This run uses the IHP SG13G2 PDK with a modified .lib file. The gates' delay, capacitance and power values were changed, so the results differ from those of the original IHP SG13G2. The other PDK files (.lef, .gds, wire RC) are unchanged.

===== src/rtl/weave_cell_sequencer_if.sv =====
// Cell-stream handshake between the weave sequencer and the output mapping stage.
// The master side presents cells; the slave side accepts them with pix_ready.
interface weave_cell_sequencer_if #(
    parameter int COLS = 16,
    parameter int ROWS = 16
);
    localparam int CW = $clog2(COLS);
    localparam int RW = $clog2(ROWS);

    logic          pix_valid;
    logic          pix_ready;
    logic          pix_cell;
    logic [CW-1:0] pix_col;
    logic [RW-1:0] pix_row;
    logic          pix_last;

    modport master (
        output pix_valid, pix_cell, pix_col, pix_row, pix_last,
        input  pix_ready
    );

    modport slave (
        input  pix_valid, pix_cell, pix_col, pix_row, pix_last,
        output pix_ready
    );
endinterface


===== src/rtl/weave_cell_sequencer.sv =====
// Weave cell sequencer: holds an 8-shaft/8-treadle draft and scans a COLS x ROWS
// canvas row-major, emitting one warp-up/weft-up cell per accepted handshake.
module weave_cell_sequencer #(
    parameter int COLS = 16,
    parameter int ROWS = 16
) (
    input  logic                          clk,
    input  logic                          rst,
    input  logic                          cfg_we,
    input  logic [3:0]                    cfg_addr,
    input  logic [7:0]                    cfg_data,
    input  logic                          start,
    input  logic                          abort,
    output logic                          busy,
    output logic                          done,
    weave_cell_sequencer_if.master        pix
);
    localparam int CW = $clog2(COLS);
    localparam int RW = $clog2(ROWS);

    localparam logic [1:0] IDLE = 2'd0;
    localparam logic [1:0] RUN  = 2'd1;
    localparam logic [1:0] DONE = 2'd2;

    logic [1:0]      state;

    logic [7:0][7:0] tieup;
    logic [7:0][7:0] tieup_eff;
    logic [7:0][2:0] threading;
    logic [7:0][2:0] threading_eff;
    logic [7:0][2:0] treadling;
    logic [7:0][2:0] treadling_eff;

    logic [CW-1:0]   next_col;
    logic [RW-1:0]   next_row;
    logic [2:0]      shaft;
    logic [2:0]      treadle;
    logic            next_cell;
    logic            next_last;
    logic            accept;

    // Tables as they will be after this edge; the first cell of a frame reads
    // these so a write coinciding with start is already visible.
    always_comb begin
        tieup_eff     = tieup;
        threading_eff = threading;
        treadling_eff = treadling;
        if (cfg_we && (state != RUN)) begin
            if (!cfg_addr[3]) begin
                tieup_eff[cfg_addr[2:0]] = cfg_data;
            end else if (!cfg_addr[2]) begin
                threading_eff[{cfg_addr[1:0], 1'b0}] = cfg_data[2:0];
                threading_eff[{cfg_addr[1:0], 1'b1}] = cfg_data[6:4];
            end else begin
                treadling_eff[{cfg_addr[1:0], 1'b0}] = cfg_data[2:0];
                treadling_eff[{cfg_addr[1:0], 1'b1}] = cfg_data[6:4];
            end
        end
    end

    always_ff @(posedge clk) begin
        if (rst) begin
            tieup     <= '0;
            threading <= '0;
            treadling <= '0;
        end else begin
            tieup     <= tieup_eff;
            threading <= threading_eff;
            treadling <= treadling_eff;
        end
    end

    assign accept = pix.pix_valid && pix.pix_ready;

    // Position of the cell to load next: (0,0) when starting, else the raster successor.
    always_comb begin
        next_col = '0;
        next_row = '0;
        if (state == RUN) begin
            if (pix.pix_col == CW'(COLS - 1)) begin
                next_col = '0;
                next_row = pix.pix_row + 1'b1;
            end else begin
                next_col = pix.pix_col + 1'b1;
                next_row = pix.pix_row;
            end
        end
        shaft     = threading_eff[3'(next_col)];
        treadle   = treadling_eff[3'(next_row)];
        next_cell = tieup_eff[treadle][shaft];
        next_last = (next_col == CW'(COLS - 1)) && (next_row == RW'(ROWS - 1));
    end

    always_ff @(posedge clk) begin
        if (rst || abort) begin
            state         <= IDLE;
            busy          <= 1'b0;
            done          <= 1'b0;
            pix.pix_valid <= 1'b0;
            pix.pix_cell  <= 1'b0;
            pix.pix_col   <= '0;
            pix.pix_row   <= '0;
            pix.pix_last  <= 1'b0;
        end else begin
            done <= 1'b0;
            case (state)
                IDLE: begin
                    if (start) begin
                        state         <= RUN;
                        busy          <= 1'b1;
                        pix.pix_valid <= 1'b1;
                        pix.pix_col   <= next_col;
                        pix.pix_row   <= next_row;
                        pix.pix_cell  <= next_cell;
                        pix.pix_last  <= next_last;
                    end
                end
                RUN: begin
                    if (accept) begin
                        if (pix.pix_last) begin
                            state         <= DONE;
                            busy          <= 1'b0;
                            pix.pix_valid <= 1'b0;
                            done          <= 1'b1;
                        end else begin
                            pix.pix_col  <= next_col;
                            pix.pix_row  <= next_row;
                            pix.pix_cell <= next_cell;
                            pix.pix_last <= next_last;
                        end
                    end
                end
                DONE: begin
                    state <= IDLE;
                end
                default: begin
                    state <= IDLE;
                end
            endcase
        end
    end
endmodule

===== src/flat_wrapper.sv =====
// flat-port wrapper written by rule: the top's interface ports become plain ports
module weave_cell_sequencer_flat 
#(
    parameter int COLS = 16,
    parameter int ROWS = 16
)
  (clk, rst, cfg_we, cfg_addr, cfg_data, start, abort, busy, done, pix_pix_valid, pix_pix_cell, pix_pix_col, pix_pix_row, pix_pix_last, pix_pix_ready);
  weave_cell_sequencer_if #(.COLS(COLS), .ROWS(ROWS)) pix_i ();
  input  logic clk;
  input  logic rst;
  input  logic cfg_we;
  input  logic [3:0] cfg_addr;
  input  logic [7:0] cfg_data;
  input  logic start;
  input  logic abort;
  output logic busy;
  output logic done;
  output wire logic [$bits(pix_i.pix_valid)-1:0] pix_pix_valid;
  output wire logic [$bits(pix_i.pix_cell)-1:0] pix_pix_cell;
  output wire logic [$bits(pix_i.pix_col)-1:0] pix_pix_col;
  output wire logic [$bits(pix_i.pix_row)-1:0] pix_pix_row;
  output wire logic [$bits(pix_i.pix_last)-1:0] pix_pix_last;
  input wire logic [$bits(pix_i.pix_ready)-1:0] pix_pix_ready;
  assign pix_pix_valid = pix_i.pix_valid;
  assign pix_pix_cell = pix_i.pix_cell;
  assign pix_pix_col = pix_i.pix_col;
  assign pix_pix_row = pix_i.pix_row;
  assign pix_pix_last = pix_i.pix_last;
  assign pix_i.pix_ready = pix_pix_ready;
  weave_cell_sequencer #(.COLS(COLS), .ROWS(ROWS)) u_core (.clk(clk), .rst(rst), .cfg_we(cfg_we), .cfg_addr(cfg_addr), .cfg_data(cfg_data), .start(start), .abort(abort), .busy(busy), .done(done), .pix(pix_i));
endmodule

===== config.mk =====
export PLATFORM = ihp-sg13g2
export DESIGN_NAME = weave_cell_sequencer_flat
export DESIGN_NICKNAME = d
export VERILOG_FILES = /design/src/rtl/weave_cell_sequencer_if.sv /design/src/rtl/weave_cell_sequencer.sv /design/src/flat_wrapper.sv
export SDC_FILE = /design/constraint.sdc
export NUM_CORES = 1
export LEC_CHECK = 0
export BUFFER_PORTS_ARGS = -buffer_cell sg13g2_buf_4
export CORE_UTILIZATION = 25
export CTS_CLUSTER_DIAMETER = 30
export CTS_CLUSTER_SIZE = 8
export DETAILED_ROUTE_END_ITERATION = 10
export HOLD_SLACK_MARGIN = 0.1
export LIB_FILES = /design/modified/sg13g2_stdcell_typ_1p20V_25C.lib
export PLACE_DENSITY_LB_ADDON = 0.12
export SKIP_LAST_GASP = 1
export SLEW_MARGIN = 40
export SYNTH_ARGS = -nofsm -noshare
export SYNTH_HDL_FRONTEND = slang
export SYNTH_SLANG_ARGS = --single-unit

===== constraint.sdc =====
create_clock -name clk -period 2.8 [get_ports clk]
set_input_delay 0.14 -clock clk [delete_from_list [all_inputs] [get_ports clk]]
set_output_delay 0.14 -clock clk [all_outputs]
set_load 0.1 [all_outputs]

===== ihp-sg13g2_excerpts/config.mk =====
# Excerpt of ihp-sg13g2/config.mk
# A value set with ?= is a default, which the design's own settings replace.
export DONT_USE_CELLS += \
sg13g2_lgcp_1 \
sg13g2_sighold \
sg13g2_slgcp_1 \
sg13g2_dfrbp_2
export IO_PLACER_V ?= Metal2
export IO_PLACER_H ?= Metal3
export CORE_MARGIN ?= 17.5
export PLACE_DENSITY ?= 0.65
export MIN_ROUTING_LAYER    ?= Metal2
export MAX_ROUTING_LAYER    ?= Metal5

===== ihp-sg13g2_excerpts/tech.lef =====
# Excerpt of ihp-sg13g2/lef/sg13g2_tech.lef
LAYER Metal2
  TYPE ROUTING ;
  DIRECTION VERTICAL ;
  PITCH 0.48 ;
  WIDTH 0.20 ;
END Metal2
LAYER Metal3
  TYPE ROUTING ;
  DIRECTION HORIZONTAL ;
  PITCH 0.42 ;
  WIDTH 0.20 ;
END Metal3
LAYER Metal4
  TYPE ROUTING ;
  DIRECTION VERTICAL ;
  PITCH 0.48 ;
  WIDTH 0.20 ;
END Metal4
LAYER Metal5
  TYPE ROUTING ;
  DIRECTION HORIZONTAL ;
  PITCH 0.42 ;
  WIDTH 0.20 ;
END Metal5
# Excerpt of ihp-sg13g2/lef/sg13g2_stdcell.lef
SITE CoreSite
  CLASS CORE ;
  SIZE 0.48 BY 3.78 ;
END CoreSite

===== ihp-sg13g2_excerpts/setRC.tcl =====
# Excerpt of ihp-sg13g2/setRC.tcl
# kohm/um and pF/um, for estimates until the routed wires are extracted.
set_layer_rc -layer Metal2 -resistance 2.53519E-03 -capacitance 1.69121E-04
set_layer_rc -layer Metal3 -resistance 1.54329E-03 -capacitance 1.82832E-04
set_layer_rc -layer Metal4 -resistance 6.31424E-04 -capacitance 1.66454E-04
set_layer_rc -layer Metal5 -resistance 6.84051E-04 -capacitance 8.57431E-05
set_wire_rc -signal -resistance 2.07259E-03 -capacitance 1.73072E-04
set_wire_rc -clock -resistance 2.48603E-03 -capacitance 1.44812E-04

===== ihp-sg13g2_excerpts/modified/cells.lib =====
/* modified .lib: these are not the original PDK's values */
/* An excerpt, not the whole library; the values are the modified ones that the flow read. Cells:
   for some kinds of gate, the type with the most instances after synthesis of run 1. It also covers
   part of the worst setup path after layout of run 1. Delay tables are given for some arcs of that
   path, cut to the rows and columns near its slews and loads. Of an arc's conditions, only those
   that set its delay on the path are kept. Further tables are examples, with their first few index
   points only. Everything else is left out. */
/* /design/modified/sg13g2_stdcell_typ_1p20V_25C.lib (modified) */
library (sg13g2_stdcell_typ_1p20V_25C) {
  delay_model : table_lookup;
  capacitive_load_unit (1,pf);
  leakage_power_unit : "1pW";
  time_unit : "1ns";
  voltage_unit : "1V";
  input_threshold_pct_fall : 50;
  input_threshold_pct_rise : 50;
  nom_voltage : 1.2;
  output_threshold_pct_fall : 50;
  output_threshold_pct_rise : 50;
  slew_lower_threshold_pct_fall : 20;
  slew_lower_threshold_pct_rise : 20;
  slew_upper_threshold_pct_fall : 80;
  slew_upper_threshold_pct_rise : 80;
  power_lut_template (POWER_7x7ds1) {
    variable_1 : input_transition_time;
    variable_2 : total_output_net_capacitance;
  }
  lu_table_template (TIMING_DELAY_7x7ds1) {
    variable_1 : input_net_transition;
    variable_2 : total_output_net_capacitance;
  }
  power_lut_template (passive_POWER_7x1ds1) {
    variable_1 : input_transition_time;
  }
  cell (sg13g2_a21oi_1) {
    area : 9.072;
    cell_leakage_power : 128.214;
    pin (Y) {
      direction : "output";
      function : "!((A1*A2)+B1)";
      internal_power () {
        related_pin : "B1";
        rise_power (POWER_7x7ds1) {
          index_1 ("0.0186, 0.0966");
          index_2 ("0.001, 0.0234");
          values ( \
            "0.00432137, 0.00518357", \
            "0.00420683, 0.00470402" \
          );
        }
      }
    }
    pin (A1) {
      direction : "input";
      capacitance : 0.00271253;
    }
    pin (A2) {
      direction : "input";
      capacitance : 0.00274454;
    }
    pin (B1) {
      direction : "input";
      capacitance : 0.00259046;
    }
  }
  cell (sg13g2_a21oi_2) {
    area : 14.5152;
    pin (Y) {
      direction : "output";
      function : "!((A1*A2)+B1)";
      timing () {
        related_pin : "B1";
        timing_sense : negative_unate;
        timing_type : combinational;
        when : "(A1 * !A2)";
        cell_rise (TIMING_DELAY_7x7ds1) {
          index_1 ("0.0186, 0.0966, 0.174");
          index_2 ("0.001, 0.0468, 0.078");
          values ( \
            "0.0675347, 0.297693, 0.44979", \
            "0.110971, 0.356889, 0.509378", \
            "0.136364, 0.413843, 0.568104" \
          );
        }
      }
    }
    pin (A1) {
      direction : "input";
      capacitance : 0.00523174;
    }
    pin (A2) {
      direction : "input";
      capacitance : 0.00547225;
    }
    pin (B1) {
      direction : "input";
      capacitance : 0.0050761;
    }
  }
  cell (sg13g2_and2_1) {
    area : 9.072;
    cell_leakage_power : 169.26;
    pin (X) {
      direction : "output";
      function : "(A*B)";
    }
    pin (A) {
      direction : "input";
      capacitance : 0.00239001;
    }
    pin (B) {
      direction : "input";
      capacitance : 0.00238395;
    }
  }
  cell (sg13g2_and2_2) {
    area : 10.8864;
    pin (X) {
      direction : "output";
      function : "(A*B)";
      timing () {
        related_pin : "A";
        timing_sense : positive_unate;
        timing_type : combinational;
        cell_fall (TIMING_DELAY_7x7ds1) {
          index_1 ("0.0186, 0.0966");
          index_2 ("0.001, 0.0468");
          values ( \
            "0.0704174, 0.135134", \
            "0.108951, 0.174733" \
          );
        }
      }
    }
    pin (A) {
      direction : "input";
      capacitance : 0.00238632;
    }
    pin (B) {
      direction : "input";
      capacitance : 0.00240003;
    }
  }
  cell (sg13g2_buf_1) {
    area : 7.2576;
    cell_leakage_power : 184.229;
    pin (X) {
      direction : "output";
      function : "A";
    }
    pin (A) {
      direction : "input";
      capacitance : 0.00203705;
    }
  }
  cell (sg13g2_buf_4) {
    area : 14.5152;
    pin (X) {
      direction : "output";
      function : "A";
      timing () {
        related_pin : "A";
        timing_sense : positive_unate;
        timing_type : combinational;
        cell_rise (TIMING_DELAY_7x7ds1) {
          index_1 ("0.0186, 0.0966, 0.174");
          index_2 ("0.001, 0.0936");
          values ( \
            "0.0772403, 0.159654", \
            "0.122693, 0.206396", \
            "0.154855, 0.241254" \
          );
        }
      }
    }
    pin (A) {
      direction : "input";
      capacitance : 0.00333193;
    }
  }
  cell (sg13g2_dfrbpq_1) {
    area : 48.9888;
    cell_leakage_power : 745.353;
    pin (Q) {
      direction : "output";
      function : "IQ";
    }
    pin (CLK) {
      direction : "input";
      capacitance : 0.00199417;
      internal_power () {
        rise_power (passive_POWER_7x1ds1) {
          index_1 ("0.0186, 0.0966");
          values ( \
            "0.0203261, 0.0196153" \
          );
        }
      }
    }
    pin (D) {
      direction : "input";
      capacitance : 0.00102213;
    }
    pin (RESET_B) {
      direction : "input";
      capacitance : 0.0036624;
    }
    ff (IQ,IQN) {
      clear : "RESET_B'";
      clocked_on : "CLK";
      next_state : "D";
    }
  }
  cell (sg13g2_dfrbpq_2) {
    area : 50.8032;
    pin (Q) {
      direction : "output";
      function : "IQ";
      timing () {
        related_pin : "CLK";
        timing_sense : non_unate;
        timing_type : rising_edge;
        cell_rise (TIMING_DELAY_7x7ds1) {
          index_1 ("0.0186, 0.0966, 0.174");
          index_2 ("0.001, 0.0468");
          values ( \
            "0.16078, 0.229675", \
            "0.196827, 0.265714", \
            "0.221486, 0.290358" \
          );
        }
      }
    }
    pin (CLK) {
      direction : "input";
      capacitance : 0.00200092;
    }
    pin (D) {
      direction : "input";
      capacitance : 0.00102476;
    }
    pin (RESET_B) {
      direction : "input";
      capacitance : 0.00369412;
    }
    ff (IQ,IQN) {
      clear : "RESET_B'";
      clocked_on : "CLK";
      next_state : "D";
    }
  }
  cell (sg13g2_inv_1) {
    area : 5.4432;
    cell_leakage_power : 63.6332;
    pin (Y) {
      direction : "output";
      function : "!(A)";
      timing () {
        related_pin : "A";
        timing_sense : negative_unate;
        timing_type : combinational;
        cell_rise (TIMING_DELAY_7x7ds1) {
          index_1 ("0.0186, 0.0966, 0.174");
          index_2 ("0.001, 0.0234");
          values ( \
            "0.03496, 0.144325", \
            "0.0677168, 0.216544", \
            "0.0840808, 0.273751" \
          );
        }
      }
    }
    pin (A) {
      direction : "input";
      capacitance : 0.00255203;
    }
  }
  cell (sg13g2_mux2_1) {
    area : 18.144;
    cell_leakage_power : 248.802;
    pin (X) {
      direction : "output";
      function : "(!S*A0)+(S*A1)";
    }
    pin (A0) {
      direction : "input";
      capacitance : 0.00261372;
    }
    pin (A1) {
      direction : "input";
      capacitance : 0.00271153;
    }
    pin (S) {
      direction : "input";
      capacitance : 0.00474729;
    }
  }
  cell (sg13g2_mux4_1) {
    area : 38.1024;
    pin (X) {
      direction : "output";
      function : "(A0*(!S0*!S1))+(A1*(S0*!S1))+(A2*(!S0*S1))+(A3*(S0*S1))";
      timing () {
        related_pin : "A0";
        timing_sense : positive_unate;
        timing_type : combinational;
        cell_rise (TIMING_DELAY_7x7ds1) {
          index_1 ("0.0966, 0.174");
          index_2 ("0.001, 0.0234, 0.039");
          values ( \
            "0.20624, 0.302818, 0.357249", \
            "0.239584, 0.337309, 0.391765" \
          );
        }
      }
    }
    pin (A0) {
      direction : "input";
      capacitance : 0.00261546;
    }
    pin (A1) {
      direction : "input";
      capacitance : 0.00259416;
    }
    pin (A2) {
      direction : "input";
      capacitance : 0.00261419;
    }
    pin (A3) {
      direction : "input";
      capacitance : 0.00267224;
    }
    pin (S0) {
      direction : "input";
      capacitance : 0.00775385;
    }
    pin (S1) {
      direction : "input";
      capacitance : 0.00471697;
    }
  }
  cell (sg13g2_nand2_1) {
    area : 7.2576;
    cell_leakage_power : 121.868;
    pin (Y) {
      direction : "output";
      function : "!(A*B)";
      internal_power () {
        related_pin : "B";
        rise_power (POWER_7x7ds1) {
          index_1 ("0.0186, 0.0966");
          index_2 ("0.001, 0.0234, 0.039");
          values ( \
            "0.00329922, 0.00354876, 0.00350701", \
            "0.0030412, 0.00331852, 0.00332731" \
          );
        }
      }
    }
    pin (A) {
      direction : "input";
      capacitance : 0.00282821;
    }
    pin (B) {
      direction : "input";
      capacitance : 0.00291856;
    }
  }
  cell (sg13g2_nand4_1) {
    area : 10.8864;
    pin (Y) {
      direction : "output";
      function : "!(A*B*C*D)";
      timing () {
        related_pin : "D";
        timing_sense : negative_unate;
        timing_type : combinational;
        cell_fall (TIMING_DELAY_7x7ds1) {
          index_1 ("0.0186, 0.0966, 0.174");
          index_2 ("0.001, 0.0234");
          values ( \
            "0.0771494, 0.242628", \
            "0.101178, 0.269686", \
            "0.117645, 0.291495" \
          );
        }
      }
    }
    pin (A) {
      direction : "input";
      capacitance : 0.00281361;
    }
    pin (B) {
      direction : "input";
      capacitance : 0.00295013;
    }
    pin (C) {
      direction : "input";
      capacitance : 0.00296849;
    }
    pin (D) {
      direction : "input";
      capacitance : 0.00293935;
    }
  }
  cell (sg13g2_nor2_1) {
    area : 7.2576;
    cell_leakage_power : 153.408;
    pin (Y) {
      direction : "output";
      function : "!(A+B)";
    }
    pin (A) {
      direction : "input";
      capacitance : 0.00255417;
    }
    pin (B) {
      direction : "input";
      capacitance : 0.00245201;
    }
  }
  cell (sg13g2_nor2_2) {
    area : 10.8864;
    pin (Y) {
      direction : "output";
      function : "!(A+B)";
      timing () {
        related_pin : "A";
        timing_sense : negative_unate;
        timing_type : combinational;
        cell_rise (TIMING_DELAY_7x7ds1) {
          index_1 ("0.0186, 0.0966, 0.174, 0.3294, 0.6408");
          index_2 ("0.001, 0.0234, 0.039");
          values ( \
            "0.0453038, 0.122133, 0.174294", \
            "0.0721373, 0.157433, 0.210509", \
            "0.085779, 0.184839, 0.241011", \
            "0.101937, 0.228255, 0.292862", \
            "0.119087, 0.291701, 0.373897" \
          );
        }
      }
    }
    pin (A) {
      direction : "input";
      capacitance : 0.00487479;
    }
    pin (B) {
      direction : "input";
      capacitance : 0.00470763;
    }
  }
  cell (sg13g2_o21ai_1) {
    area : 9.072;
    cell_leakage_power : 243.149;
    pin (Y) {
      direction : "output";
      function : "!((A1+A2)*B1)";
      timing () {
        related_pin : "A1";
        timing_sense : negative_unate;
        timing_type : combinational;
        cell_rise (TIMING_DELAY_7x7ds1) {
          index_1 ("0.0186, 0.0966, 0.174");
          index_2 ("0.001, 0.0234, 0.039");
          values ( \
            "0.0634994, 0.212446, 0.314435", \
            "0.0905809, 0.24323, 0.345488", \
            "0.10819, 0.269577, 0.372209" \
          );
        }
      }
    }
    pin (A1) {
      direction : "input";
      capacitance : 0.00256238;
    }
    pin (A2) {
      direction : "input";
      capacitance : 0.00253886;
    }
    pin (B1) {
      direction : "input";
      capacitance : 0.00243932;
    }
  }
  cell (sg13g2_or2_1) {
    area : 9.072;
    cell_leakage_power : 116.044;
    pin (X) {
      direction : "output";
      function : "(A+B)";
    }
    pin (A) {
      direction : "input";
      capacitance : 0.00234531;
    }
    pin (B) {
      direction : "input";
      capacitance : 0.00218226;
    }
  }
  cell (sg13g2_or4_1) {
    area : 14.5152;
    pin (X) {
      direction : "output";
      function : "(A+B+C+D)";
      timing () {
        related_pin : "D";
        timing_sense : positive_unate;
        timing_type : combinational;
        cell_fall (TIMING_DELAY_7x7ds1) {
          index_1 ("0.0186, 0.0966, 0.174");
          index_2 ("0.001, 0.0234");
          values ( \
            "0.189968, 0.307043", \
            "0.224878, 0.34243", \
            "0.25724, 0.375331" \
          );
        }
      }
    }
    pin (A) {
      direction : "input";
      capacitance : 0.00245846;
    }
    pin (B) {
      direction : "input";
      capacitance : 0.00237229;
    }
    pin (C) {
      direction : "input";
      capacitance : 0.00234117;
    }
    pin (D) {
      direction : "input";
      capacitance : 0.00226318;
    }
  }
  cell (sg13g2_tiehi) {
    area : 7.2576;
    cell_leakage_power : 82.4539;
    pin (L_HI) {
      direction : "output";
      function : "1";
    }
  }
  cell (sg13g2_xnor2_1) {
    area : 14.5152;
    cell_leakage_power : 186.976;
    pin (Y) {
      direction : "output";
      function : "!(A^B)";
      timing () {
        related_pin : "A";
        timing_sense : non_unate;
        timing_type : combinational;
        cell_rise (TIMING_DELAY_7x7ds1) {
          index_1 ("0.0186, 0.0966");
          index_2 ("0.001, 0.0234, 0.039");
          values ( \
            "0.0712589, 0.244204, 0.362015", \
            "0.107339, 0.286344, 0.404631" \
          );
        }
      }
    }
    pin (A) {
      direction : "input";
      capacitance : 0.00399147;
    }
    pin (B) {
      direction : "input";
      capacitance : 0.0036127;
    }
  }
}

Results with the modified .lib:
== Cells and area after synthesis of run 1, for the excerpt's cell types ==
{| class="wikitable"
|+ Instances and area
! cell type !! number !! total area (sq um)
|-
| nand2_1 || 194 || 1408.0
|-
| a21oi_1 || 132 || 1197.5
|-
| dfrbpq_1 || 126 || 6172.6
|-
| buf_1 || 73 || 529.8
|-
| nor2_1 || 67 || 486.3
|-
| o21ai_1 || 51 || 462.7
|-
| mux2_1 || 40 || 725.8
|-
| and2_1 || 37 || 335.7
|-
| nand4_1 || 20 || 217.7
|-
| inv_1 || 18 || 98.0
|-
| or2_1 || 10 || 90.7
|-
| buf_4 || 9 || 130.6
|-
| mux4_1 || 5 || 190.5
|-
| or4_1 || 5 || 72.6
|-
| xnor2_1 || 3 || 43.5
|-
| a21oi_2 || 2 || 29.0
|-
| nor2_2 || 2 || 21.8
|-
| tiehi || 1 || 7.3
|-
| types not in the excerpt (18) || 212 || 2247.4
|-
| all cells || 1007 || 14467.4
|}

== Worst setup path after layout of run 1, arc by arc ==
Loads are pin plus wire capacitance. Wire resistance can move a delay away from a plain table lookup.

* Path kind: flip-flop to flip-flop
* Launch clock arrival: 0.3917 ns

{| class="wikitable"
|+ Arc by arc
! cell type !! pins !! transitions !! wire delay to the input (ns) !! slew at the input (ns) !! load (pF) !! cell delay (ns) !! arrival at the output (ns)
|-
| dfrbpq_2 || CLK -> Q || rise -> rise || 0.0000 || 0.0267 || 0.0124 || 0.1816 || 0.5733
|-
| nand4_1 || D -> Y || rise -> fall || 0.0002 || 0.0373 || 0.0174 || 0.2043 || 0.7778
|-
| nor2_2 || A -> Y || fall -> rise || 0.0004 || 0.2023 || 0.0089 || 0.1253 || 0.9035
|-
| buf_1 || A -> X || rise -> rise || 0.0001 || 0.0825 || 0.0041 || 0.0938 || 0.9973
|-
| buf_2 || A -> X || rise -> rise || 0.0000 || 0.0312 || 0.0073 || 0.0783 || 1.0756
|-
| buf_2 || A -> X || rise -> rise || 0.0000 || 0.0294 || 0.0058 || 0.0748 || 1.1505
|-
| mux2_1 || S -> X || rise -> fall || 0.0000 || 0.0264 || 0.0040 || 0.1823 || 1.3329
|-
| or4_1 || D -> X || fall -> fall || 0.0000 || 0.0458 || 0.0098 || 0.2482 || 1.5811
|-
| and2_2 || A -> X || fall -> fall || 0.0002 || 0.0838 || 0.0281 || 0.1410 || 1.7222
|-
| nor2_2 || A -> Y || fall -> rise || 0.0010 || 0.0586 || 0.0120 || 0.0989 || 1.8221
|-
| buf_8 || A -> X || rise -> rise || 0.0001 || 0.0776 || 0.0431 || 0.1099 || 1.9321
|-
| buf_4 || A -> X || rise -> rise || 0.0003 || 0.0390 || 0.0208 || 0.1066 || 2.0390
|-
| buf_8 || A -> X || rise -> rise || 0.0006 || 0.0408 || 0.0356 || 0.0873 || 2.1269
|-
| buf_2 || A -> X || rise -> rise || 0.0004 || 0.0338 || 0.0120 || 0.0874 || 2.2147
|-
| nor3_1 || C -> Y || rise -> fall || 0.0001 || 0.0388 || 0.0062 || 0.0490 || 2.2639
|-
| a21oi_2 || B1 -> Y || fall -> rise || 0.0000 || 0.0779 || 0.0079 || 0.1368 || 2.4008
|-
| mux4_1 || A0 -> X || rise -> rise || 0.0001 || 0.1107 || 0.0029 || 0.2205 || 2.6214
|-
| a21o_1 || A2 -> X || rise -> rise || 0.0000 || 0.0424 || 0.0058 || 0.1850 || 2.8064
|-
| nand3b_1 || B -> Y || rise -> fall || 0.0001 || 0.0751 || 0.0044 || 0.0889 || 2.8954
|-
| a221oi_1 || A2 -> Y || fall -> rise || 0.0000 || 0.0622 || 0.0022 || 0.2455 || 3.1409
|}

* Arrival: 3.1410 ns
* Data required time: 3.0424 ns
* Setup slack: -0.0986 ns

Results with the modified .lib:
==> summary.md, run 1 <==
| Metric | Value |
|---|---|
| Vias | `8164` |
| Maximum vdd ir drop | `9.70 mV` |
| Crit path depth | `19` |
| Ys Warns | `1` |
| Worst setup margin | `-0.0986 ns` |
| PortBufs | `30` |
| Worst Hold Margin | `0.164 ns` |
| CTS sink cnt | `126` |
| Crit path DAT | `3.14 ns` |
| Seq pwr share | `0.545` |
| Sequential area share after synthesis | `0.427` |
| Crit end category | `flip-flop` |
| Site Rows | `63` |
| Iter 0 DRT Violations | `386` |
| CP Buf/Inv Count | `7` |
| Crit-path cells | `nand4_1, nor2_2, buf_1, buf_2, buf_2, mux2_1, or4_1, and2_2, nor2_2, buf_8, buf_4, buf_8, buf_2, nor3_1, a21oi_2, mux4_1, a21o_1, nand3b_1, a221oi_1` |
| CP Class | `flip-flop to flip-flop` |
| P_int | `7.50 mW` |
| Die W | `276 um` |
| Max clock buf depth | `3` |
| Root Buffer | `buf_8` |
| First element of the critical path | `u_core.pix.pix_col[2]` |
| WL final | `41900 um` |
| Syn Area/Cell | `14.4 um2` |
| Seq cells post-synth | `126` |
| Hold Fails Final Rpt | `0` |
| Crit path max fanout | `5` |
| Pwr dens | `432 mW/mm2` |
| Ant. Diodes | `0` |
| Antenna violations before repair | `0` |
| GPL Wtd Cong | `0.469` |
| Hold crit path type | `input port to flip-flop` |
| Switching power | `832 uW` |
| Tap cells | `0` |
| Count of final max-slew check failures | `0` |
| Die ar. | `0.0759 mm2` |
| Startpoint types | `flip-flop` |
| Detail Placement HPWL | `32000 um` |
| Worst path required time | `3.04 ns` |
| Crit-path leading delay family | `simple AND/OR/NAND/NOR gates` |
| Die height | `276 um` |
| Wire length per cell | `29.7 um` |
| CTS tree | `built` |
| Period utilisation layout | `1.04` |
| Failing checks | `max-fanout violations, negative setup slack` |
| Post-synthesis cell count | `1007` |
| Clock power share | `0.415` |
| Slew at the pin closest to its max-slew limit | `0.618 ns` |
| Reg2reg end | `u_core.pix.pix_cell` |
| DR WL Metal3 | `19300 um` |
| Leading area contributor after synthesis | `dfrbpq_1` |
| Vias in the first global route | `8423` |
| Max-slew headroom | `0.753` |
| # IOs | `31` |
| R2R setup slack | `-0.1 ns` |
| Detailed-route vias per instance | `5.78` |
| Core outline area | `0.0572 mm2` |
| Max_cap viols | `0` |
| Grt ovf | `0` |
| Ys flop type | `dfrbpq_1` |
| R2r worst-path depth | `19` |
| Clock-pin transition on the worst setup and hold timing paths | `0.03 ns` |
| Netlist cell types | `36` |
| Pleak | `3490 nW` |
| Top-area cell type share of the netlist area | `0.427` |
| Post-DRT Antenna Nets | `0` |
| Synthesized area | `0.0145 mm2` |
| Tmin final | `2.90 ns` |
| CP max-delay cell | `or4_1` |
| Layout cell share with drive strength beyond 1 | `0.130` |
| Most used cell, CP | `buf_2` |
| Largest net degree at the start of global routing | `17` |
| Worst r2r src | `u_core.pix.pix_col[2]` |
| Final instance area | `0.0193 mm2` |
| First-pass GRT wire length | `62400 um` |
| Fmax | `345 MHz` |
| Worst clock skew | `0.00599 ns` |
| Comb power frac | `0.039` |
| Area after DPL | `0.0169 mm2` |
| WL Metal2 | `21700 um` |
| Max H-tree Level | `5` |
| Filler Cells Inserted | `3885` |
| Max-fanout violation count | `1` |
| DR pass1 iterations | `5` |
| Initial core utilization | `0.253` |
| Worst-skew pair later-pin latency | `0.39 ns` |
| Critical path's largest stage delay | `0.25 ns` |
| Switch share | `0.0999` |
| Setup-failing EPs final | `1` |
| Unrepaired setup endpoints after global routing | `yes` |
| Routed wl Metal4 | `953 um` |
| Top cells by area, synth | `dfrbpq_1, nand2_1, a21oi_1` |
| Final routed DRC violation total | `0` |
| Syn-to-layout area delta | `33.4%` |
| Nets | `1428` |
| Outcome | `finished with violations` |
| Inserted Clock Buffers | `49` |
| Global-route usage over all layers | `0.0730` |
| End of the critical path | `u_core.pix.pix_cell` |
==> cell usage after synthesis, drive strengths merged, types with 3 or more instances <==
master / number
or3: 4
xnor2: 3
a21o: 8
a22oi: 16
mux4: 5
nand3: 21
inv: 18
nor2: 69
and3: 4
buf: 102
a221oi: 12
o21ai: 51
or4: 5
nand2b: 32
a21oi: 134
nor4: 21
nand3b: 11
and2: 37
or2: 10
nor3: 42
nand4: 20
dfrbpq: 126
nor2b: 17
nand2: 196
mux2: 40
==> cells by family (layout without fill, tap and decap cells) <==
family	count (synthesis)	count (layout)	synth area share
and+or+nand+nor	490	490	0.290
AOI/OAI and AO/OA	221	221	0.148
DFF	126	126	0.427
buffers and inverters	120	400	0.0680
muxes	45	45	0.0633
xor gates and xnor gates	4	4	0.00401
other	1	126	0.000502
==> repair_timing <==
action	CTS	global route
setup buffers	50	12
pin swaps	30	31
endpoints found under the setup margin	1	2
hold buffers	8	0
gates resized for setup	39	12
cloned	0	0
hold endpoints to repair	19	0
==> registers in the layout, indices dropped and copies added, names as in the netlist <==
register / count
u_core.done: 1
u_core.threading: 24
u_core.treadling: 24
u_core.pix.pix_row: 4
u_core.state: 2
u_core.tieup: 64
u_core.pix.pix_valid: 1
u_core.pix.pix_cell: 1
u_core.pix.pix_last: 1
u_core.pix.pix_col: 4
==> area by class of cell <==
cell class,count,area [um2],share of cell area
flip-flops and latches,126,6190,0.321
clock buffers,53,1530,0.0795
inverters,18,98.0,0.00508
multi-input cells,760,7430,0.385
tie cells,126,914,0.0474
repair buffers,329,3130,0.162
==> tightest hold or removal path, stage by stage <==
cell,delay [ns]
buf_4,0.12
mux2_1,0.18
and2_1,0.08
==> per-layer routing <==
layer	global-route usage	vias up	share of wire
Metal1	-	4246	-
Metal2	0.173	3794	0.52
Metal3	0.122	124	0.46
Metal4	0.00198	0	0.023
Metal5	0	-	0
==> stage by stage <==
step,util,worst slack [ns],total power [mW],TNS [ns],instances
after detailed placement,0.296,-0.338,4.89,-0.338,1300
after CTS,0.335,-0.0231,8.37,-0.0251,1410
after floorplan,-,0.00107,4.76,0,1132
final,0.338,-0.0986,8.33,-0.0986,1412
after global routing,0.338,-0.317,8.50,-0.609,1412
after global placement,0.296,-0.288,4.89,-0.288,1300
==> how the worst min path moves through the flow <==
stage	from	depth (start not counted)	to	slack, ns
2_1_floorplan	pix_pix_ready	2	u_core.done	0.27
3_3_place_gp	u_core.tieup[44]	2	u_core.tieup[44]	0.31
3_5_place_dp	u_core.tieup[28]	2	u_core.tieup[28]	0.32
4_1_cts	cfg_addr[0]	5	u_core.treadling[2]	0.13
5_1_grt	cfg_data[0]	3	u_core.threading[18]	0.15
6_report	cfg_data[0]	3	u_core.threading[18]	0.16
==> cell usage in the layout, fill, tap and decap left out, types with 3 or more instances in the layout <==
cell	n
and3_1	4
a22oi_1	16
nor2_2	4
mux4_1	5
or2_1	10
dfrbpq_2	7
buf_16	18
nand2b_1	32
nor3_2	3
buf_1	230
buf_2	40
nand4_1	20
nand2_2	3
dlygate4sd3_1	8
nand3_1	21
nand2_1	193
a221oi_1	12
buf_8	48
xnor2_1	3
nand3b_1	11
o21ai_1	51
tiehi	126
a21oi_2	15
nor3_1	39
or4_1	5
dfrbpq_1	119
nor2_1	65
mux2_1	40
nor4_2	5
a21o_1	8
inv_1	18
and2_1	36
nor4_1	16
or3_1	4
buf_4	38
a21oi_1	119
nor2b_1	16
==> power by group through the flow <==
stage | Combinational [mW] | Sequential (mW) | Clock, mW
2_1_floorplan | 0.174 | 4.59 | 0
3_3_place_gp | 0.305 | 4.58 | 0
3_5_place_dp | 0.303 | 4.58 | 0
4_1_cts | 0.323 | 4.54 | 3.50
5_1_grt | 0.359 | 4.54 | 3.60
6_report | 0.328 | 4.54 | 3.46
(Power assumes the default switching activity.)
==> run 2, diff against run 1 <==
--- a/config.mk
+++ b/config.mk
@@ -13,7 +13,6 @@
 export HOLD_SLACK_MARGIN = 0.1
 export LIB_FILES = /design/modified/sg13g2_stdcell_typ_1p20V_25C.lib
 export PLACE_DENSITY_LB_ADDON = 0.12
-export SKIP_LAST_GASP = 1
 export SLEW_MARGIN = 40
 export SYNTH_ARGS = -nofsm -noshare
 export SYNTH_HDL_FRONTEND = slang
Results with the modified .lib:
==> summary.md, run 2 (same netlist as run 1, synthesis figures left out) <==
| Metric | Value |
|---|---|
| Syn-to-layout area delta | `33.5%` |
| Iter 0 DRT Violations | `368 (-4.7%)` |
| Die height | `276 um (unchanged)` |
| Filler Cells Inserted | `3884 (-0.026%)` |
| Most frequent cells in the layout | `buf_1, nand2_1, tiehi` |
| Post-Route Setup TNS | `-0.0970 ns (+0.00158 ns)` |
| # IOs | `31 (unchanged)` |
| Overall Power | `8.34 mW (about the same)` |
| Outcome | `finished with violations` |
| Die W | `276 um (unchanged)` |
| Count of final max-slew check failures | `0 (unchanged)` |
| Final instance area | `0.0193 mm2 (+0.14%)` |
| Maximum vdd ir drop | `6.17 mV (-36%)` |
| Hold Fails Final Rpt | `0 (unchanged)` |
| Grt ovf | `0 (unchanged)` |
| Metal2 Use GR | `0.173 (unchanged)` |
| PortBufs | `30 (unchanged)` |
| CTS tree | `built` |
| Inserted Clock Buffers | `49 (unchanged)` |
| Most flop-heavy register | `u_core.tieup` |
| Worst clock skew | `0.00643 ns (+0.000446 ns)` |
| Hold crit path type | `input port to flip-flop` |
| First element of the critical path | `u_core.state[0]` |
| Metal4 usage | `0.00198 (unchanged)` |
| Max_cap viols | `0 (unchanged)` |
| Commonest non-fill, non-tap cell in the layout | `buf_1` |
| GRT Metal3 Usage | `0.122 (unchanged)` |
| Unrepaired setup endpoints after global routing | `yes` |
| Critical path's largest stage delay | `0.28 ns (+0.03 ns)` |
| Site Rows | `63 (unchanged)` |
| Worst-skew pair later-pin latency | `0.39 ns (about the same)` |
| Worst r2r src | `u_core.state[0]` |
| Pleak | `3490 nW (about the same)` |
| Antenna violations before repair | `0 (unchanged)` |
| First-pass GRT wire length | `62400 um (unchanged)` |
| Setup WS pre-CTS | `-0.338 ns (unchanged)` |
| Ant. Diodes | `0 (unchanged)` |
| Hold Path Origin | `cfg_data[0]` |
| Final routed DRC violation total | `0 (unchanged)` |
| CP Buf/Inv Count | `4 (-3)` |
| Vias in the first global route | `8423 (unchanged)` |
| Crit path max fanout | `4 (-1)` |
| FF/Latch Area | `0.00619 mm2 (unchanged)` |
| Post-DRT Antenna Nets | `0 (unchanged)` |
| Detailed-route vias per instance | `5.81 (+0.43%)` |
| Startpoint types | `flip-flop` |
| Nets | `1428 (unchanged)` |
| DR pass1 iterations | `5 (unchanged)` |
| Crit-path leading delay family | `compound AO/OA/AOI/OAI gates` |
| Max clock buf depth | `3 (unchanged)` |
| Max-fanout violation count | `1 (unchanged)` |
| Number of flip-flops under the largest register name | `64 (unchanged)` |
| Root Buffer | `buf_8` |
| Period utilisation layout | `1.03 (about the same)` |
| Core outline area | `0.0572 mm2 (unchanged)` |
| Largest regs | `u_core.tieup: 64 flops, u_core.threading: 24 flops, u_core.treadling: 24 flops` |
| Crit-path cells | `nor2b_2, buf_2, nor4_2, mux2_1, a221oi_1, buf_2, and2_2, nor2_2, buf_8, buf_16, mux2_1, or2_1, nand4_1, a21o_1, a221oi_1, a221oi_1` |
| Area after DPL | `0.0169 mm2 (unchanged)` |
| Setup-failing EPs final | `1 (unchanged)` |
| Detail Placement HPWL | `32000 um (unchanged)` |
| Largest net degree at the start of global routing | `17 (unchanged)` |
| Failing checks | `max-fanout violations, negative setup slack` |
| Worst path required time | `3.04 ns (about the same)` |
| Die ar. | `0.0759 mm2 (unchanged)` |
| Crit path DAT | `3.13 ns (about the same)` |
| Top Usage Layer GRT | `Metal2` |
| Max-slew headroom | `0.754 (about the same)` |
| Wire length per cell | `29.7 um (about the same)` |
| Layout cell share with drive strength beyond 1 | `0.135 (+0.00496)` |
| CP max-delay cell | `a221oi_1` |
| Clock-pin transition on the worst setup and hold timing paths | `0.03 ns (about the same)` |
| Max H-tree Level | `5 (unchanged)` |
| CP Class | `flip-flop to flip-flop` |
| Global-route usage over all layers | `0.0730 (unchanged)` |
| Pwr dens | `431 mW/mm2 (-0.12%)` |
| Slew at the pin closest to its max-slew limit | `0.617 ns (-0.00153 ns)` |
| WL final | `41900 um (about the same)` |
| Crit end category | `flip-flop` |
| CTS sink cnt | `126 (unchanged)` |
| Vias | `8199 (+0.43%)` |
| Fmax | `345 MHz (about the same)` |
| GPL Wtd Cong | `0.469 (unchanged)` |
| Worst setup margin | `-0.0970 ns (+0.00158 ns)` |
| Initial core utilization | `0.253 (unchanged)` |
| Tmin final | `2.90 ns (-0.00158 ns)` |
| Most used cell, CP | `a221oi_1` |
| Tap cells | `0 (unchanged)` |
| Area of the multi-input gates | `0.00743 mm2 (unchanged)` |
## run 2: cell count changes in the layout (fill, tap and decap cells not counted)
cell,before,now
buf_2,40,46
buf_1,230,223
buf_8,48,49
## run 2: layout make-up
type	count	area share
Clock buffer	53	0.0794
Inverter	18	0.00507
Multi-Input combinational cell	760	0.385
Sequential cell	126	0.320
Tie cell	126	0.0473
Timing Repair Buffer	329	0.163
## run 2: per-layer routing
layer | vias up | part of all wire | routed length [um]
Metal5 | - | 0.000024 | 1
Metal4 | 2 | 0.023 | 954
Metal3 | 128 | 0.46 | 19300
Metal2 | 3827 | 0.52 | 21700
Metal1 | 4242 | - | -
## run 2: metrics by stage
step / utilization / std cells / hold WS, ns
floorplan: - / 1132 / 0.274
global placement: 0.296 / 1300 / 0.308
detailed placement: 0.296 / 1300 / 0.316
CTS: 0.335 / 1410 / 0.127
global route: 0.338 / 1412 / 0.152
finish: 0.338 / 1412 / 0.163
## run 2: worst paths after layout
path,endpoint,slack [ns],depth (start not counted)
worst max-delay path,u_core.pix.pix_cell,-0.1,16
worst min-delay path,u_core.threading[18],0.16,3
worst max register to register,u_core.pix.pix_cell,-0.1,16
worst min register to register,u_core.tieup[28],0.32,2
## run 2: power breakdown
part / total (mW) / switching (mW) / internal (mW)
logic: 0.327 / 0.165 / 0.163
registers: 4.54 / 0.00774 / 4.54
clock network: 3.46 / 0.661 / 2.80
## run 2: worst register-to-register path, stage by stage (launching register included)
cell,delay (ns)
dfrbpq_1,0.16
nor2b_2,0.12
buf_2,0.10
nor4_2,0.19
mux2_1,0.26
a221oi_1,0.26
buf_2,0.15
and2_2,0.15
nor2_2,0.07
buf_8,0.10
buf_16,0.08
mux2_1,0.16
or2_1,0.11
nand4_1,0.11
a21o_1,0.22
a221oi_1,0.28
a221oi_1,0.22
## run 2: what timing repair did
item,in CTS,in global routing
hold endpoints to repair,19,0
gates resized for setup,39,21
setup buffers,50,12
cloned,0,0
hold buffers,8,0
pin swaps,30,32
setup endpoints to repair,1,2
==> run 3, diff against run 2 <==
==> constraint.sdc (replaced) <==
create_clock -name clk -period 2.9 [get_ports clk]
set_input_delay 0.145 -clock clk [delete_from_list [all_inputs] [get_ports clk]]
set_output_delay 0.145 -clock clk [all_outputs]
set_load 0.1 [all_outputs]
Results with the modified .lib:
==> summary.md, run 3 (same netlist as run 1, synthesis figures left out) <==
| Metric | Value |
|---|---|
| Outcome | `finished with violations` |
| Failing checks | `max-fanout violations` |
| Maximum vdd ir drop | `6.44 mV (+4.4%)` |
| Tmin final | `2.88 ns (-0.0177 ns)` |
| Vias | `8146 (-0.65%)` |
| Metal2 Use GR | `0.171 (-0.00130)` |
| Nets | `1399 (-2.0%)` |
| FF/Latch Area | `0.00618 mm2 (about the same)` |
| Top Usage Layer GRT | `Metal2` |
| Worst clock skew | `0.0103 ns (+0.00390 ns)` |
| Max-slew headroom | `0.743 (-0.0109)` |
| Area after DPL | `0.0169 mm2 (-0.31%)` |
| First-pass GRT wire length | `61500 um (-1.5%)` |
| Die W | `276 um (unchanged)` |
| Worst r2r src | `u_core.state[0]` |
| Hold Fails Final Rpt | `0 (unchanged)` |
| Overall Power | `8.05 mW (-3.5%)` |
| Hold Path Cell Cnt | `4 (+1)` |
| Fmax | `347 MHz (+0.62%)` |
| Ant. Diodes | `0 (unchanged)` |
| Largest net degree at the start of global routing | `17 (unchanged)` |
| CP max-delay cell | `a221oi_1` |
| Pwr dens | `423 mW/mm2 (-1.9%)` |
| Worst path required time | `3.14 ns (+0.10 ns)` |
| WL final | `41200 um (-1.7%)` |
| Period utilisation layout | `0.993 (-0.0418)` |
| CP Buf/Inv Count | `4 (unchanged)` |
| Crit end category | `flip-flop` |
| Inserted Clock Buffers | `49 (unchanged)` |
| Final routed DRC violation total | `0 (unchanged)` |
| Die height | `276 um (unchanged)` |
| Pleak | `3530 nW (+1.0%)` |
| Iter 0 DRT Violations | `406 (+10%)` |
| Global-route usage over all layers | `0.0719 (-0.00110)` |
| Crit-path cells | `nor2b_2, buf_1, nor4_2, mux2_1, a221oi_1, buf_1, and2_2, nor2_2, buf_1, buf_1, a221oi_1, nor2b_1, a21oi_1, nand3_1, a221oi_1, a221oi_1` |
| Most flop-heavy register | `u_core.tieup` |
| Max H-tree Level | `5 (unchanged)` |
| GPL Wtd Cong | `0.487 (+3.9%)` |
| Root Buffer | `buf_8` |
| Tap cells | `0 (unchanged)` |
| Slew at the pin closest to its max-slew limit | `0.644 ns (+0.0273 ns)` |
| Die ar. | `0.0759 mm2 (unchanged)` |
| Syn-to-layout area delta | `31.4%` |
| Setup WS pre-CTS | `-0.140 ns (+0.198 ns)` |
| R2R setup slack | `0.02 ns (+0.12 ns)` |
| Unrepaired setup endpoints after global routing | `yes` |
| Site Rows | `63 (unchanged)` |
| Number of flip-flops under the largest register name | `64 (unchanged)` |
| Startpoint types | `flip-flop` |
| Grt ovf | `0 (unchanged)` |
| Post-Route Setup TNS | `0 ns (+0.0970 ns)` |
| CTS sink cnt | `126 (unchanged)` |
| Final core occ | `0.333 (-0.00533)` |
| Crit path DAT | `3.12 ns (about the same)` |
| Setup-failing EPs final | `0 (-1)` |
| Worst setup margin | `0.0208 ns (+0.118 ns)` |
| PortBufs | `30 (unchanged)` |
| CP Class | `flip-flop to flip-flop` |
| Initial core utilization | `0.253 (unchanged)` |
| Hold Path Origin | `cfg_data[3]` |
| Max_cap viols | `0 (unchanged)` |
| Count of final max-slew check failures | `0 (unchanged)` |
| Post-DRT Antenna Nets | `0 (unchanged)` |
| Clock-pin transition on the worst setup and hold timing paths | `0.03 ns (about the same)` |
| Crit path max fanout | `4 (unchanged)` |
| DR pass1 iterations | `5 (unchanged)` |
| Detail Placement HPWL | `32200 um (+0.68%)` |
| Layout cell share with drive strength beyond 1 | `0.128 (-0.00729)` |
| GRT Metal3 Usage | `0.119 (-0.00289)` |
| Vias in the first global route | `8292 (-1.6%)` |
| Antenna violations before repair | `0 (unchanged)` |
| Worst Hold End | `u_core.tieup[35]` |
| Area of the multi-input gates | `0.00741 mm2 (-0.27%)` |
| Hold crit path type | `input port to flip-flop` |
| Final instance area | `0.0190 mm2 (-1.6%)` |
| R2r worst-path depth | `16 (unchanged)` |
| Wire length per cell | `29.8 um (+0.36%)` |
| Crit path depth | `16 (unchanged)` |
| Max-fanout violation count | `1 (unchanged)` |
| Metal4 usage | `0.00198 (unchanged)` |
| Largest regs | `u_core.tieup: 64 flops, u_core.threading: 24 flops, u_core.treadling: 24 flops` |
| # IOs | `31 (unchanged)` |
| Core outline area | `0.0572 mm2 (unchanged)` |
| Max clock buf depth | `3 (unchanged)` |
| Crit-path leading delay family | `compound AO/OA/AOI/OAI gates` |
| Most frequent cells in the layout | `buf_1, nand2_1, a21oi_1` |
| Critical path's largest stage delay | `0.33 ns (+0.05 ns)` |
| Detailed-route vias per instance | `5.89 (+1.4%)` |
| Worst-skew pair later-pin latency | `0.39 ns (about the same)` |
| Commonest non-fill, non-tap cell in the layout | `buf_1` |
| CTS tree | `built` |
| Filler Cells Inserted | `3844 (-1.0%)` |
| Reg2reg end | `u_core.pix.pix_cell` |
[run 3: changes by cell type in the layout (fill, tap and decap cells not counted), sizes merged]
cell         previous run  this run
buf                   374       343
dlygate4sd3             8        10
[run 3: power breakdown]
part | switching, mW | internal, mW
Sequential | 0.00815 | 4.38
Clock | 0.638 | 2.70
Combinational | 0.158 | 0.158
Total | 0.804 | 7.24
[run 3: per-layer routing]
metal / wire length (um) / vias to the layer above
Metal5: 4 / -
Metal4: 1370 / 4
Metal3: 19100 / 149
Metal2: 20800 / 3815
Metal1: - / 4178
[run 3: metrics by stage]
step | std cells | hold slack [ns]
2_1_floorplan | 1132 | 0.279
5_1_grt | 1383 | 0.171
6_report | 1383 | 0.181
3_5_place_dp | 1287 | 0.314
3_3_place_gp | 1287 | 0.309
4_1_cts | 1367 | 0.162
[run 3: final cells by class]
| class | instances | area share |
|---|---|---|
| Tie cell | 126 | 0.0481 |
| Sequential cell | 126 | 0.325 |
| Clock buffer | 53 | 0.0806 |
| Timing Repair Buffer | 300 | 0.151 |
| Inverter | 18 | 0.00515 |
| Multi-Input combinational cell | 760 | 0.390 |
[run 3: worst max-delay path by stage]
stage / slack (ns) / startpoint / to
6_report: 0.02 / u_core.state[0] / u_core.pix.pix_cell
5_1_grt: -0.21 / u_core.state[0] / u_core.pix.pix_cell
4_1_cts: 0.0005 / u_core.state[0] / u_core.pix.pix_cell
3_5_place_dp: -0.14 / cfg_addr[3] / u_core.pix.pix_cell
3_3_place_gp: -0.18 / cfg_addr[3] / u_core.pix.pix_cell
2_1_floorplan: 0.007 / u_core.pix.pix_row[2] / u_core.pix.pix_cell
[run 3: worst reg2reg max path: cells and delay by family (launching register included)]
| kind | cells | stage delay, ns |
|---|---|---|
| AO/OA/AOI/OAI | 5 | 1.12 |
| AND/OR/NAND/NOR | 6 | 0.77 |
| buffers and inverters | 4 | 0.41 |
| multiplexers | 1 | 0.26 |
| flip-flops | 1 | 0.17 |
[run 3: repair_timing]
| item | CTS | global route |
|---|---|---|
| setup buffers | 17 | 17 |
| hold buffers | 10 | 0 |
| hold endpoints to repair | 24 | 0 |
| resized for setup | 13 | 25 |
| setup endpoints to repair | 1 | 1 |
| pin swaps | 18 | 34 |
